## config.mk

```make
export PLATFORM = ihp-sg13g2
export DESIGN_NAME = ref_timer
export DESIGN_NICKNAME = d
export VERILOG_FILES = /design/src/rtl/ref_timer.sv
export SDC_FILE = /design/constraint.sdc
export NUM_CORES = 1
export LEC_CHECK = 0
export ABC_AREA = 0
export BUFFER_PORTS_ARGS = -buffer_cell sg13g2_buf_2
export CAP_MARGIN = 5
export CORE_MARGIN = 25
export CORE_UTILIZATION = 40
export CTS_CLUSTER_SIZE = 4
export DETAILED_ROUTE_END_ITERATION = 7
export GPL_TIMING_DRIVEN = 0
export SLEW_MARGIN = 20
export SYNTH_ARGS = -nofsm -noshare
export SYNTH_HDL_FRONTEND = slang
export SYNTH_SLANG_ARGS = --single-unit
```

## constraint.sdc

```tcl
create_clock -name CLK -period 2.7 [get_ports CLK]
set_input_delay 0.135 -clock CLK [delete_from_list [all_inputs] [get_ports CLK]]
set_output_delay 0.135 -clock CLK [all_outputs]
set_load 0.005 [all_outputs]
```

## src/rtl/ref_timer.sv

```systemverilog
// Refresh request generator: divides CLK into refresh intervals, tracks owed
// refreshes and hands them to the DRAM controller one request at a time.
module ref_timer #(
   parameter int REF_PERIOD   = 384,
   parameter int URGENT_DELAY = 192,
   parameter int GAP_CYCLES   = 2,
   parameter int DEBT_MAX     = 3
) (
   input  logic       CLK,
   input  logic       nRESET,
   input  logic       En,
   input  logic       RefAck,
   output logic       RefReq,
   output logic       RefUrgent,
   output logic [1:0] Debt,
   output logic       Overrun
);

   localparam int CNT_W = (REF_PERIOD > 2) ? $clog2(REF_PERIOD) : 1;
   localparam int AGE_W = $clog2(URGENT_DELAY + 1);
   localparam int GAP_W = (GAP_CYCLES > 2) ? $clog2(GAP_CYCLES) : 1;

   localparam logic [CNT_W-1:0] CNT_LAST = CNT_W'(REF_PERIOD - 1);
   localparam logic [AGE_W-1:0] AGE_SAT  = AGE_W'(URGENT_DELAY);
   localparam logic [GAP_W-1:0] GAP_INIT = GAP_W'(GAP_CYCLES - 1);
   localparam logic [1:0]       DEBT_SAT = 2'(DEBT_MAX);

   typedef enum logic [1:0] {
      IDLE = 2'd0,
      PEND = 2'd1,
      GAP  = 2'd2
   } state_t;

   state_t           state_reg, state_next;
   logic [CNT_W-1:0] cnt_reg, cnt_next;
   logic [AGE_W-1:0] age_reg, age_next;
   logic [GAP_W-1:0] gap_reg, gap_next;
   logic [1:0]       debt_reg, debt_next;
   logic             overrun_reg, overrun_next;
   logic             req_reg, req_next;
   logic             urgent_reg, urgent_next;
   logic             tick;
   logic             ackv;

   assign tick = En && (cnt_reg == CNT_LAST);
   // Acks are only meaningful while a request is outstanding.
   assign ackv = RefAck && (state_reg == PEND);

   always_comb begin
      cnt_next = cnt_reg;
      if (En) begin
         cnt_next = (cnt_reg == CNT_LAST) ? '0 : cnt_reg + 1'b1;
      end
   end

   always_comb begin
      debt_next    = debt_reg;
      overrun_next = overrun_reg;
      if (tick && !ackv) begin
         if (debt_reg == DEBT_SAT) begin
            overrun_next = 1'b1;
         end else begin
            debt_next = debt_reg + 2'd1;
         end
      end else if (ackv && !tick) begin
         debt_next = debt_reg - 2'd1;
      end
   end

   always_comb begin
      state_next = state_reg;
      age_next   = age_reg;
      gap_next   = gap_reg;
      unique case (state_reg)
         IDLE: begin
            if (debt_next != 2'd0) begin
               state_next = PEND;
               age_next   = '0;
            end
         end
         PEND: begin
            if (ackv) begin
               state_next = GAP;
               gap_next   = GAP_INIT;
            end else if (age_reg != AGE_SAT) begin
               age_next = age_reg + 1'b1;
            end
         end
         GAP: begin
            // Holding RefReq low here lets the controller's done-latch re-arm.
            if (gap_reg != '0) begin
               gap_next = gap_reg - 1'b1;
            end else if (debt_next != 2'd0) begin
               state_next = PEND;
               age_next   = '0;
            end else begin
               state_next = IDLE;
            end
         end
         default: begin
            state_next = IDLE;
         end
      endcase
   end

   always_comb begin
      req_next    = (state_next == PEND);
      urgent_next = (state_next == PEND) &&
                    ((age_next >= AGE_SAT) || (debt_next >= 2'd2));
   end

   always_ff @(posedge CLK or negedge nRESET) begin
      if (!nRESET) begin
         state_reg   <= IDLE;
         cnt_reg     <= '0;
         age_reg     <= '0;
         gap_reg     <= '0;
         debt_reg    <= 2'd0;
         overrun_reg <= 1'b0;
         req_reg     <= 1'b0;
         urgent_reg  <= 1'b0;
      end else begin
         state_reg   <= state_next;
         cnt_reg     <= cnt_next;
         age_reg     <= age_next;
         gap_reg     <= gap_next;
         debt_reg    <= debt_next;
         overrun_reg <= overrun_next;
         req_reg     <= req_next;
         urgent_reg  <= urgent_next;
      end
   end

   assign RefReq    = req_reg;
   assign RefUrgent = urgent_reg;
   assign Debt      = debt_reg;
   assign Overrun   = overrun_reg;

endmodule

```

Word-level counts from Yosys, hierarchy flattened --
Index checks and enable logic that the tools add are counted. Widths: inputs -> output; s select.
Cells by class: reductions and logical operators 13, multiplexer cells 17, magnitude comparators 2, add/subtract/negate cells 5, eq/ne operators 7
Operators with widths (count):
- $mux 8 | 4
- $pmux 8 s3 | 1
- $mux 2 | 6
- $add 9x1->9 const B | 1
- $eq 9x9->1 const B | 1
- $mux 9 | 1
- $add 8x1->8 const B | 1
- $ge 8x8->1 const B | 1
- $ne 8x8->1 const B | 1
- $pmux 2 s3 | 1
- $logic_and 1x1->1 | 5
- $eq 2x1->1 const B | 2
- $eq 2x2->1 const B | 2
- $reduce_and 2->1 | 2
- $reduce_bool 2->1 | 2
- $mux 1 | 3
- $add 2x1->2 const B | 1
- $ge 2x2->1 const B | 1
- $logic_not 1->1 | 2
- $logic_not 2->1 | 1
- $ne 2x2->1 const B | 1
- $pmux 1 s2 | 1
- $sub 2x1->2 const B | 1
- $logic_or 1x1->1 | 1
- $sub 1x1->1 const B | 1
Word-level totals: bits of input ports 4, bits in registers 25, output and inout bits 5

Depth between registers and ports, before layout --
Gate-level depths: netlist of the first run.
depth after elaboration 13, mapped depth 7, depth with buffers taken out 5

Worst setup path before layout of the first run --
No wires, ideal clock.
kind flip-flop to flip-flop, start point register cnt_reg[2], end point register urgent_reg (netlist: RefUrgent), path slack 1.607 ns, arrival time 0.974 ns, buffers on the path 0, clock period less this slack 1.093 ns, stages on the path, launching flop included 6, cells stage by stage dfrbpq_1 nand4_1 or3_1 a221oi_1 a22oi_1 a21o_1
Between the ends: word-level cells in the longest chain between the ends 13, elaborated cells between the ends (all ways) 20, classes of those cells 2 x order compare; 2 x eq/ne; 9 x mux; 7 x reduce/logical
RTL lines:
- start: declaration | line 35 | logic [CNT_W-1:0] cnt_reg, cnt_next;
- start signal: assignment | line 124 | cnt_reg <= cnt_next;
- $eq 9x9->1 * | line 45 | assign tick = En && (cnt_reg == CNT_LAST);
- $logic_and 1x1->1 * | line 45
- $logic_not 1->1 | line 65 | end else if (ackv && !tick) begin
- $logic_and 1x1->1 | line 65
- $mux 2 | line 65
- $mux 2 * | line 59 | if (tick && !ackv) begin
- $reduce_bool 2->1 | line 76, 93
- $mux 8 | line 76, 93
- $mux 8 | line 91 | if (gap_reg != '0) begin
- $pmux 8 s3 | line 74 | unique case (state_reg)
- $ge 8x8->1 | line 109 | ((age_next >= AGE_SAT) || (debt_next >= 2'd2));
- $logic_or 1x1->1 | line 109
- $logic_and 1x1->1 * | line 108 | urgent_next = (state_next == PEND) &&
- via urgent_next | line 41 | logic urgent_reg, urgent_next;
- end signal: assignment | line 130 | urgent_reg <= urgent_next;
- end: declaration | line 41
The timed path passes the listed nets; every way through them passes the cells marked *. A chain may end at the register's enable or synchronous reset.

Worst setup path in the final report of the first run --
start point register state_reg[1], end point register urgent_reg (netlist: RefUrgent)
Between the ends: word-level cells in the longest chain between the ends 12, elaborated cells between the ends (all ways) 24, classes of those cells 2 x order compare; 3 x eq/ne; 11 x mux; 8 x reduce/logical
RTL lines:
- start: declaration | line 34 | state_t state_reg, state_next;
- start signal: assignment | line 123 | state_reg <= state_next;
- $eq 2x1->1 | line 47, 74
- $logic_and 1x1->1 | line 47 | assign ackv = RefAck && (state_reg == PEND);
- $logic_and 1x1->1 / $logic_not 1->1 (equally long branches) | line 65, 59
- $mux 2 / $logic_and 1x1->1 (equally long branches) | line 65, 59
- $mux 2 | line 59
- $reduce_bool 2->1 | line 76, 93
- $mux 8 | line 76, 93
- $mux 8 | line 91
- $pmux 8 s3 | line 74
- $ge 8x8->1 | line 109
- $logic_or 1x1->1 | line 109
- $logic_and 1x1->1 * | line 108
- via urgent_next | line 41
Marked as above.

==> results of run 1 <==
==> layout by cell type, fill, tap and decap left out, types with 7 or more instances in the layout <==
cell type,instances
a21oi_1,7
buf_1,8
buf_2,8
dfrbpq_1,24
nand2_1,12
nand3_1,8
nor2_1,9
o21ai_1,17
xnor2_1,7
==> worst max-delay path, stage by stage (launching register included) <==
cell	delay [ns]
dfrbpq_1	0.18
buf_4	0.07
buf_1	0.12
nand3b_1	0.16
buf_8	0.10
buf_1	0.14
xnor2_1	0.14
o21ai_1	0.20
a21oi_1	0.11
a21o_1	0.13
==> how the worst max path moves through the flow <==
stage | start | endpoint | cells after the start
2_1_floorplan | cnt_reg[2] | RefUrgent | 5
3_3_place_gp | En | RefUrgent | 6
3_5_place_dp | state_reg[1] | RefUrgent | 9
4_1_cts | state_reg[1] | RefUrgent | 9
5_1_grt | state_reg[1] | RefUrgent | 9
6_report | state_reg[1] | RefUrgent | 9
==> Yosys cell counts (2+ instances only) <==
library cell and number:
nor2b_1 4, inv_1 6, a22oi_1 3, and2_1 4, nand2b_1 6, a21o_1 4
nor2_1 9, nand3b_1 3, xor2_1 2, and3_1 2, nor4_1 2, xnor2_1 7
and4_1 2, nand2_1 12, nand3_1 8, o21ai_1 17, a21oi_1 7, dfrbpq_1 24
==> power by group <==
part | internal, W | switching (W)
clock | 0.0000683 | 0.0000746
sequential | 0.000539 | 0.0000279
combinational | 0.0000256 | 0.0000221
==> layer usage <==
layer / GRT usage [%] / vias to the layer above
Metal1: - / 523
Metal2: 8.575 / 435
Metal3: 5.245 / 12
Metal4: 0 / 0
Metal5: 0 / -
==> logic make-up (layout without fill, tap and decap cells) <==
kind of cell / count (synthesis) / after routing
AND/OR/NAND/NOR: 57 / 57
multiplexers: 1 / 1
flip-flops: 24 / 24
XOR/XNOR: 9 / 9
AO/OA/AOI/OAI: 32 / 32
buffers and inverters: 9 / 29
==> cell type report <==
type / instances / area [µm²]
Timing Repair Buffer: 15 / 123.4
Sequential cell: 24 / 1176
Inverter: 6 / 32.66
Fill cell: 324 / 2899
Multi-Input combinational cell: 99 / 994.3
Buffer: 3 / 45.36
Clock buffer: 5 / 72.58
==> metrics by stage <==
stage               instance area [µm²]  hold slack (ns)  cells   power, W  worst slack [ns]
floorplan                          2248           0.2082    132  0.0006004             1.607
global placement                   2321           0.2725    140  0.0006142             1.442
detailed placement                 2371           0.2761    147  0.0006220             1.254
CTS                                2444          0.09581    152  0.0007661             1.245
global route                       2444          0.09432    152  0.0007936             1.114
finish                             2444           0.1034    152  0.0007578             1.248
==> run_results.csv, run 1 <==
group,metric,value,unit
logic_synthesis,synth_compound_area_share,14.04,%
power,power_density,310.1,nW/µm²
clocking,insertion_delay,0.19,ns
timing,fin_crit_sh,53.77,%
placement,gp_congestion,0.4699,
logic_synthesis,postSynthAreaPerCell,17.03,µm²
timing,fmax,688.7,MHz
min_path,holdCritStartpoint,"En",
logic_synthesis,synth_top_cell_by_area,"dfrbpq_1",
drt,metal3WireLength,1427,µm
finish,largest_register_ffs,9,
logic_synthesis,synthMuxAreaShare,0.8071,%
clocking,clkSinkCount,24,
clocking,postCtsResizedCells,0,
setup_path,rr_startpoint,"state_reg[1]",
drt,via_count,970,
clocking,hold_buffers,0,
finish,fin_util,45.74,%
drt,detail_route.wl_per_cell,22.78,µm
drt,highest_layer,"Metal4",
setup_path,start_kind,"register",
finish,final_nets,158,
die,die-area,15620,µm²
global_routing,grt_pass1_wl,5911,µm
global_routing,grt_max_degree,9,
drt,ant_nets,0,
logic_synthesis,yosys.area_share.xor_xnor,5.811,%
min_path,min_path_type,"input port to register",
global_routing,grt_util_all_layers,3.359,%
power,max-vdd-ir-drop,0.002790,V
clocking,post_cts.repair.setup_buffers,0,
clocking,clock-root-buffer,"buf_4",
timing,hold_violations,0,
logic_synthesis,synth_top_area_share,52.30,%
timing,drv_slew,0,
logic_synthesis,synthSimpleGateAreaFrac,23.57,%
timing,setup_tns,0,ns
setup_path,crit_arrival,1.53,ns
flow_run,maxCapViolCount,0,
logic_synthesis,syn-num-nets,136,
drt,first_iter_violations,52,
drt,drc,0,
logic_synthesis,ys_ff_latch,24,
setup_path,r2r_slack,1.25,ns
clocking,cts_tree,"done",
logic_synthesis,synth_comb_area_leader,"simple AND/OR/NAND/NOR gates",
logic_synthesis,yosysWarnings,1,
clocking,clk_pin_slew,0.04,ns
placement,dpl.hpwl,2729,µm
setup_path,crit_fanout,8,
logic_synthesis,seq_area_frac_synth,52.30,%
global_routing,grt_pass1_vias,1009,
die,start_util,42.07,%
min_path,worstHoldPathCells,2,
placement,port_buffers,8,
clocking,clockBufferDepth,2,
power,power.leakage,190.7,nW
finish,area_growth,8.717,%
run_status,status,"finished, final reports clean",
setup_path,reg2regPathDepth,9,
logic_synthesis,synth_area_leaders,"dfrbpq_1 (52%), o21ai_1 (6.9%), xnor2_1 (4.5%)",
logic_synthesis,ys_types,28,
die,core,5343,µm²
setup_path,worstSetupPathType,"register to register",
min_path,hold_end,"cnt_reg[0]",
drt,routedLengthmetal2,1995,µm
global_routing,antenna_found_initial,0,
die,num_rows,19,
timing,finClkSkew,0.002600,ns
timing,period_minus_slack,1.452,ns
timing,worstMarginPinSlew,0.3000,ns
drt,wl_metal4,39,µm
die,die_height,125.0,µm
clocking,h-tree-depth,2,
setup_path,r2r-end,"RefUrgent",
timing,slew_headroom,88.03,%
timing,setup-violations-final,0,
setup_path,cp.required,2.78,ns
drt,wl,3462,µm
finish,layout-drive-gt1-share,10.53,%
clocking,cts_made_buffers,5,
drt,first_pass_iters,4,
die,ios,9,
timing,rsz0062_at_grt,"no",
setup_path,crit_path_end_kind,"register",
die,die_x,125.0,µm
global_routing,grt_overflow_total,0,
timing,fanout_violations,0,
logic_synthesis,netlist_area,2248,µm²
finish,antenna_cells,0,
drt,viasPerCell,6.382,
logic_synthesis,syn_inst,132,
die,num_tap_cells,0,
logic_synthesis,synth-main-ff-cell,"dfrbpq_1",
Note: power is estimated with default switching activity, not from simulation.
==> run 2: changes to the inputs <==
==> constraint.sdc (replaced) <==
create_clock -name CLK -period 1.5 [get_ports CLK]
set_input_delay 0.075 -clock CLK [delete_from_list [all_inputs] [get_ports CLK]]
set_output_delay 0.075 -clock CLK [all_outputs]
set_load 0.005 [all_outputs]
==> run_results.csv, run 2 (synthesis results as in run 1) <==
group,metric,value,unit
run_status,status,"finished, final reports clean",
drt,drc,0,
timing,worstMarginPinSlew,0.3065,ns
placement,place_area,2371,µm²
min_path,worstHoldPathCells,2,
timing,period_minus_slack,1.390,ns
placement,dpl.hpwl,2729,µm
drt,viasPerCell,6.301,
finish,antenna_cells,0,
drt,ant_nets,0,
die,die_height,125.0,µm
finish,final_common_cell,"dfrbpq_1",
setup_path,cp.required,1.58,ns
min_path,hold_end,"cnt_reg[0]",
drt,wl_metal4,42,µm
setup_path,start_kind,"register",
setup_path,crit_arrival,1.47,ns
setup_path,slowest_stage,"dfrbpq_1",
global_routing,grt_pass1_vias,1009,
drt,wl,3471,µm
setup_path,reg2regPathDepth,10,
timing,setup_tns,0,ns
clocking,clock-root-buffer,"buf_4",
clocking,h-tree-depth,2,
global_routing,grt_pass1_wl,5911,µm
finish,area_growth,9.201,%
power,power.leakage,190.1,nW
die,core,5343,µm²
power,power_density,555.6,nW/µm²
drt,highest_layer,"Metal4",
timing,rsz0062_at_grt,"no",
setup_path,crit_fanout,8,
setup_path,cpMostUsedCell,"buf_2",
finish,fillers,323,
die,die-area,15620,µm²
setup_path,cp_cell_sequence,"buf_4 > buf_1 > nand3b_1 > buf_8 > buf_2 > xnor2_1 > o21ai_1 > buf_2 > nand3_1 > nand2b_1",
die,die_x,125.0,µm
setup_path,cp_num_buf_inv,5,
placement,placed_cells,147,
clocking,clkSinkCount,24,
clocking,clockBufferDepth,2,
finish,layout-drive-gt1-share,11.76,%
die,num_tap_cells,0,
clocking,cts_made_buffers,5,
timing,fin_crit_sh,92.65,%
timing,setup-violations-final,0,
timing,fanout_violations,0,
setup_path,r2r-end,"age_reg[0]",
drt,metal3WireLength,1419,µm
clocking,clk_pin_slew,0.04,ns
setup_path,r2r_slack,0.11,ns
die,start_util,42.07,%
global_routing,grt_util_all_layers,3.359,%
finish,largest_register_ffs,9,
setup_path,rr_startpoint,"state_reg[1]",
clocking,cts_tree,"done",
drt,routedLengthmetal2,2010,µm
finish,final_cell_mix,"dfrbpq_1 (24), o21ai_1 (17), nand2_1 (12), buf_2 (10), nor2_1 (9)",
timing,fmax,719.6,MHz
global_routing,grt_overflow_total,0,
timing,hold_violations,0,
setup_path,max_stage_delay,0.18,ns
global_routing,antenna_found_initial,0,
power,max-vdd-ir-drop,0.004998,V
die,ios,9,
drt,via_count,964,
finish,final_cells,153,
flow_run,maxCapViolCount,0,
setup_path,crit_path_end_kind,"register",
placement,gp_congestion,0.4699,
finish,final_nets,159,
min_path,min_path_type,"input port to register",
timing,drv_slew,0,
finish,final_cell_area,2455,µm²
timing,finClkSkew,0.002866,ns
drt,first_pass_iters,4,
clocking,hold_buffers,0,
die,num_rows,19,
drt,detail_route.wl_per_cell,22.69,µm
min_path,holdCritStartpoint,"En",
global_routing,grt_max_degree,9,
placement,port_buffers,8,
drt,first_iter_violations,70,
clocking,insertion_delay,0.19,ns
setup_path,worstSetupPathType,"register to register",
timing,slew_headroom,87.78,%
setup_path,critPathTopFamily,"buffers and inverters",
-- run 2: cell count changes in the layout (fill, tap and decap cells not counted) --
cell and change:
buf_2 +2, buf_1 -1
-- run 2: cell type report --
cell class	instances	area, µm²	area share (%)
sequential	24	1176	47.89
timing repair buffer	16	134.3	5.469
inverter	6	32.66	1.330
buffer	3	45.36	1.848
multi-input combinational	99	994.3	40.50
clock buffer	5	72.58	2.956
-- run 2: worst max path at each step --
stage / from / endpoint / cells after the start
detailed placement: state_reg[1] / RefUrgent / 9
floorplan: cnt_reg[2] / RefUrgent / 5
global placement: cnt_reg[2] / RefUrgent / 5
finish: state_reg[1] / age_reg[0] / 10
global route: state_reg[1] / age_reg[0] / 10
CTS: state_reg[1] / RefUrgent / 9
-- run 2: stage by stage --
| stage | util [%] | power [W] | setup slack [ns] | hold WS, ns |
|---|---|---|---|---|
| 2_1_floorplan | - | 0.001081 | 0.4071 | 0.1482 |
| 3_3_place_gp | 43.43 | 0.001105 | 0.2577 | 0.2389 |
| 3_5_place_dp | 44.38 | 0.001120 | 0.05359 | 0.2467 |
| 4_1_cts | 45.74 | 0.001379 | 0.04503 | 0.03581 |
| 5_1_grt | 45.94 | 0.001429 | 0.005744 | 0.03432 |
| 6_report | 45.94 | 0.001364 | 0.1103 | 0.04467 |
-- run 2: layer usage --
layer | global-route usage [%] | vias up
Metal1 | - | 522
Metal2 | 8.575 | 430
Metal3 | 5.245 | 12
Metal4 | 0 | 0
Metal5 | 0 | -
-- run 2: what timing repair did --
action	4_1_cts	5_1_grt
gates resized for setup	0	1
hold endpoints to repair	0	0
setup buffers	0	1
endpoints found under the setup margin	0	4
-- run 2: power breakdown --
| part | switching [W] | total (W) | internal [W] |
|---|---|---|---|
| sequential | 0.0000512 | 0.00102 | 0.000971 |
| combinational | 0.0000395 | 0.0000855 | 0.0000460 |
| clock | 0.000134 | 0.000257 | 0.000123 |
==> run 3: changes to the inputs <==
--- a/config.mk
+++ b/config.mk
@@ -13,6 +13,7 @@
 export CTS_CLUSTER_SIZE = 4
 export DETAILED_ROUTE_END_ITERATION = 7
 export GPL_TIMING_DRIVEN = 0
+export PLACE_DENSITY = 0.55
 export SLEW_MARGIN = 20
 export SYNTH_ARGS = -nofsm -noshare
 export SYNTH_HDL_FRONTEND = slang
==> constraint.sdc (replaced) <==
create_clock -name CLK -period 1.5 [get_ports CLK]
set_input_delay 0.075 -clock CLK [delete_from_list [all_inputs] [get_ports CLK]]
set_output_delay 0.075 -clock CLK [all_outputs]
set_load 0.02 [all_outputs]
==> run_results.csv, run 3 (synthesis results as in run 1) <==
group,metric,value,unit
placement,dpl.hpwl,2660,µm
power,power.leakage,190.6,nW
finish,antenna_cells,0,
drt,wl_metal4,56,µm
timing,rsz0062_at_grt,"no",
finish,seqCellArea,1176,µm²
placement,gp_congestion,0.4642,
clocking,clock-root-buffer,"buf_4",
global_routing,grt_pass1_wl,5716,µm
timing,setup-violations-final,0,
drt,viasPerCell,6.412,
finish,multi_input_area,994.3,µm²
placement,port_buffers,8,
timing,slew_headroom,88.62,%
die,num_rows,19,
timing,fanout_violations,0,
flow_run,maxCapViolCount,0,
global_routing,grt_overflow_total,0,
drt,first_iter_violations,36,
drt,drc,0,
finish,final_cell_mix,"dfrbpq_1 (24), o21ai_1 (17), nand2_1 (12), buf_2 (11), nor2_1 (9)",
drt,detail_route.wl_per_cell,22.03,µm
die,core,5343,µm²
clocking,h-tree-depth,2,
finish,area_growth,9.282,%
setup_path,worstSetupPathType,"register to register",
finish,largest_register_ffs,9,
clocking,clkSinkCount,24,
setup_path,crit_fanout,8,
clocking,cts_tree,"done",
die,start_util,42.07,%
setup_path,crit_arrival,1.42,ns
timing,setup_tns,0,ns
global_routing,grt_pass1_vias,984,
setup_path,start_kind,"register",
timing,period_minus_slack,1.345,ns
die,die_height,125.0,µm
setup_path,crit_path_end_kind,"register",
drt,routedLengthmetal2,1916,µm
global_routing,grt_max_degree,9,
drt,wl,3370,µm
timing,worstMarginPinSlew,0.2853,ns
finish,layout-drive-gt1-share,12.42,%
setup_path,cp.required,1.58,ns
clocking,clk_pin_slew,0.05,ns
clocking,clockBufferDepth,2,
timing,fin_crit_sh,89.64,%
power,max-vdd-ir-drop,0.002986,V
die,die-area,15620,µm²
die,die_x,125.0,µm
global_routing,antenna_found_initial,0,
drt,metal3WireLength,1397,µm
min_path,min_path_type,"input port to register",
die,ios,9,
clocking,insertion_delay,0.19,ns
timing,fmax,743.7,MHz
finish,final_common_cell,"dfrbpq_1",
placement,dp_slack,0.06138,ns
finish,final_nets,159,
global_routing,grt_util_all_layers,3.250,%
run_status,status,"finished, final reports clean",
drt,via_count,981,
die,num_tap_cells,0,
timing,finClkSkew,0.005007,ns
power,power_density,550.7,nW/µm²
clocking,cts_made_buffers,5,
timing,drv_slew,0,
timing,hold_violations,0,
drt,first_pass_iters,4,
timing,postLayoutSetupSlackWorst,0.1554,ns
finish,fillers,324,
clocking,hold_buffers,0,
drt,ant_nets,0,
[run 3: changes by cell type in the layout (fill, tap and decap cells not counted)]
cell	change
buf_1	-1
buf_2	+1
[run 3: critical path, stage by stage (launching register included)]
cell	delay [ns]
dfrbpq_1	0.18
buf_4	0.07
buf_2	0.10
nand3b_1	0.14
buf_8	0.11
buf_2	0.11
xnor2_1	0.12
o21ai_1	0.16
buf_2	0.12
nand3_1	0.08
nand2b_1	0.05
[run 3: timing repair]
item	in CTS	in global routing
gates resized for setup	0	2
hold endpoints to repair	0	0
setup buffers	0	1
setup endpoints to repair	0	4
[run 3: final timing paths]
| check | end | start | depth (start not counted) | slack (ns) |
|---|---|---|---|---|
| hold reg to reg | cnt_reg[5] | cnt_reg[5] | 1 | 0.29 |
| setup / recovery | age_reg[0] | state_reg[1] | 10 | 0.16 |
| setup reg to reg | age_reg[0] | state_reg[1] | 10 | 0.16 |
| max in group asynchronous | age_reg[5] | nRESET | 3 | 1.01 |
| hold / removal | cnt_reg[0] | En | 2 | 0.05 |
| min in group asynchronous | state_reg[1] | nRESET | 2 | 0.19 |
[run 3: cell type report]
| cell class | count | area share [%] |
|---|---|---|
| inverter | 6 | 1.329 |
| clock buffer | 5 | 2.954 |
| timing repair buffer | 16 | 5.539 |
| multi-input combinational | 99 | 40.47 |
| sequential | 24 | 47.86 |
| buffer | 3 | 1.846 |
[run 3: routing by layer]
layer / GRT usage, % / share of wire (%)
Metal2: 8.664 / 57
Metal3: 4.791 / 41
Metal4: 0 / 1.7
Metal5: 0 / 0
[run 3: power by group]
| part | internal [W] | total [W] | switching, W |
|---|---|---|---|
| sequential | 0.000971 | 0.00102 | 0.0000456 |
| combinational | 0.0000461 | 0.0000842 | 0.0000381 |
| clock | 0.000123 | 0.000252 | 0.000129 |
| total | 0.00114 | 0.00135 | 0.000213 |
[run 3: metrics by stage]
stage	util, %	total power [W]	area, µm²	cells	hold slack, ns
finish	45.98	0.001353	2457	153	0.04743
global route	45.98	0.001411	2457	153	0.04648
CTS	45.74	0.001368	2444	152	0.03961
detailed placement	44.38	0.001114	2371	147	0.2417
global placement	43.43	0.001105	2321	140	0.2348
floorplan	-	0.001081	2248	132	0.1482
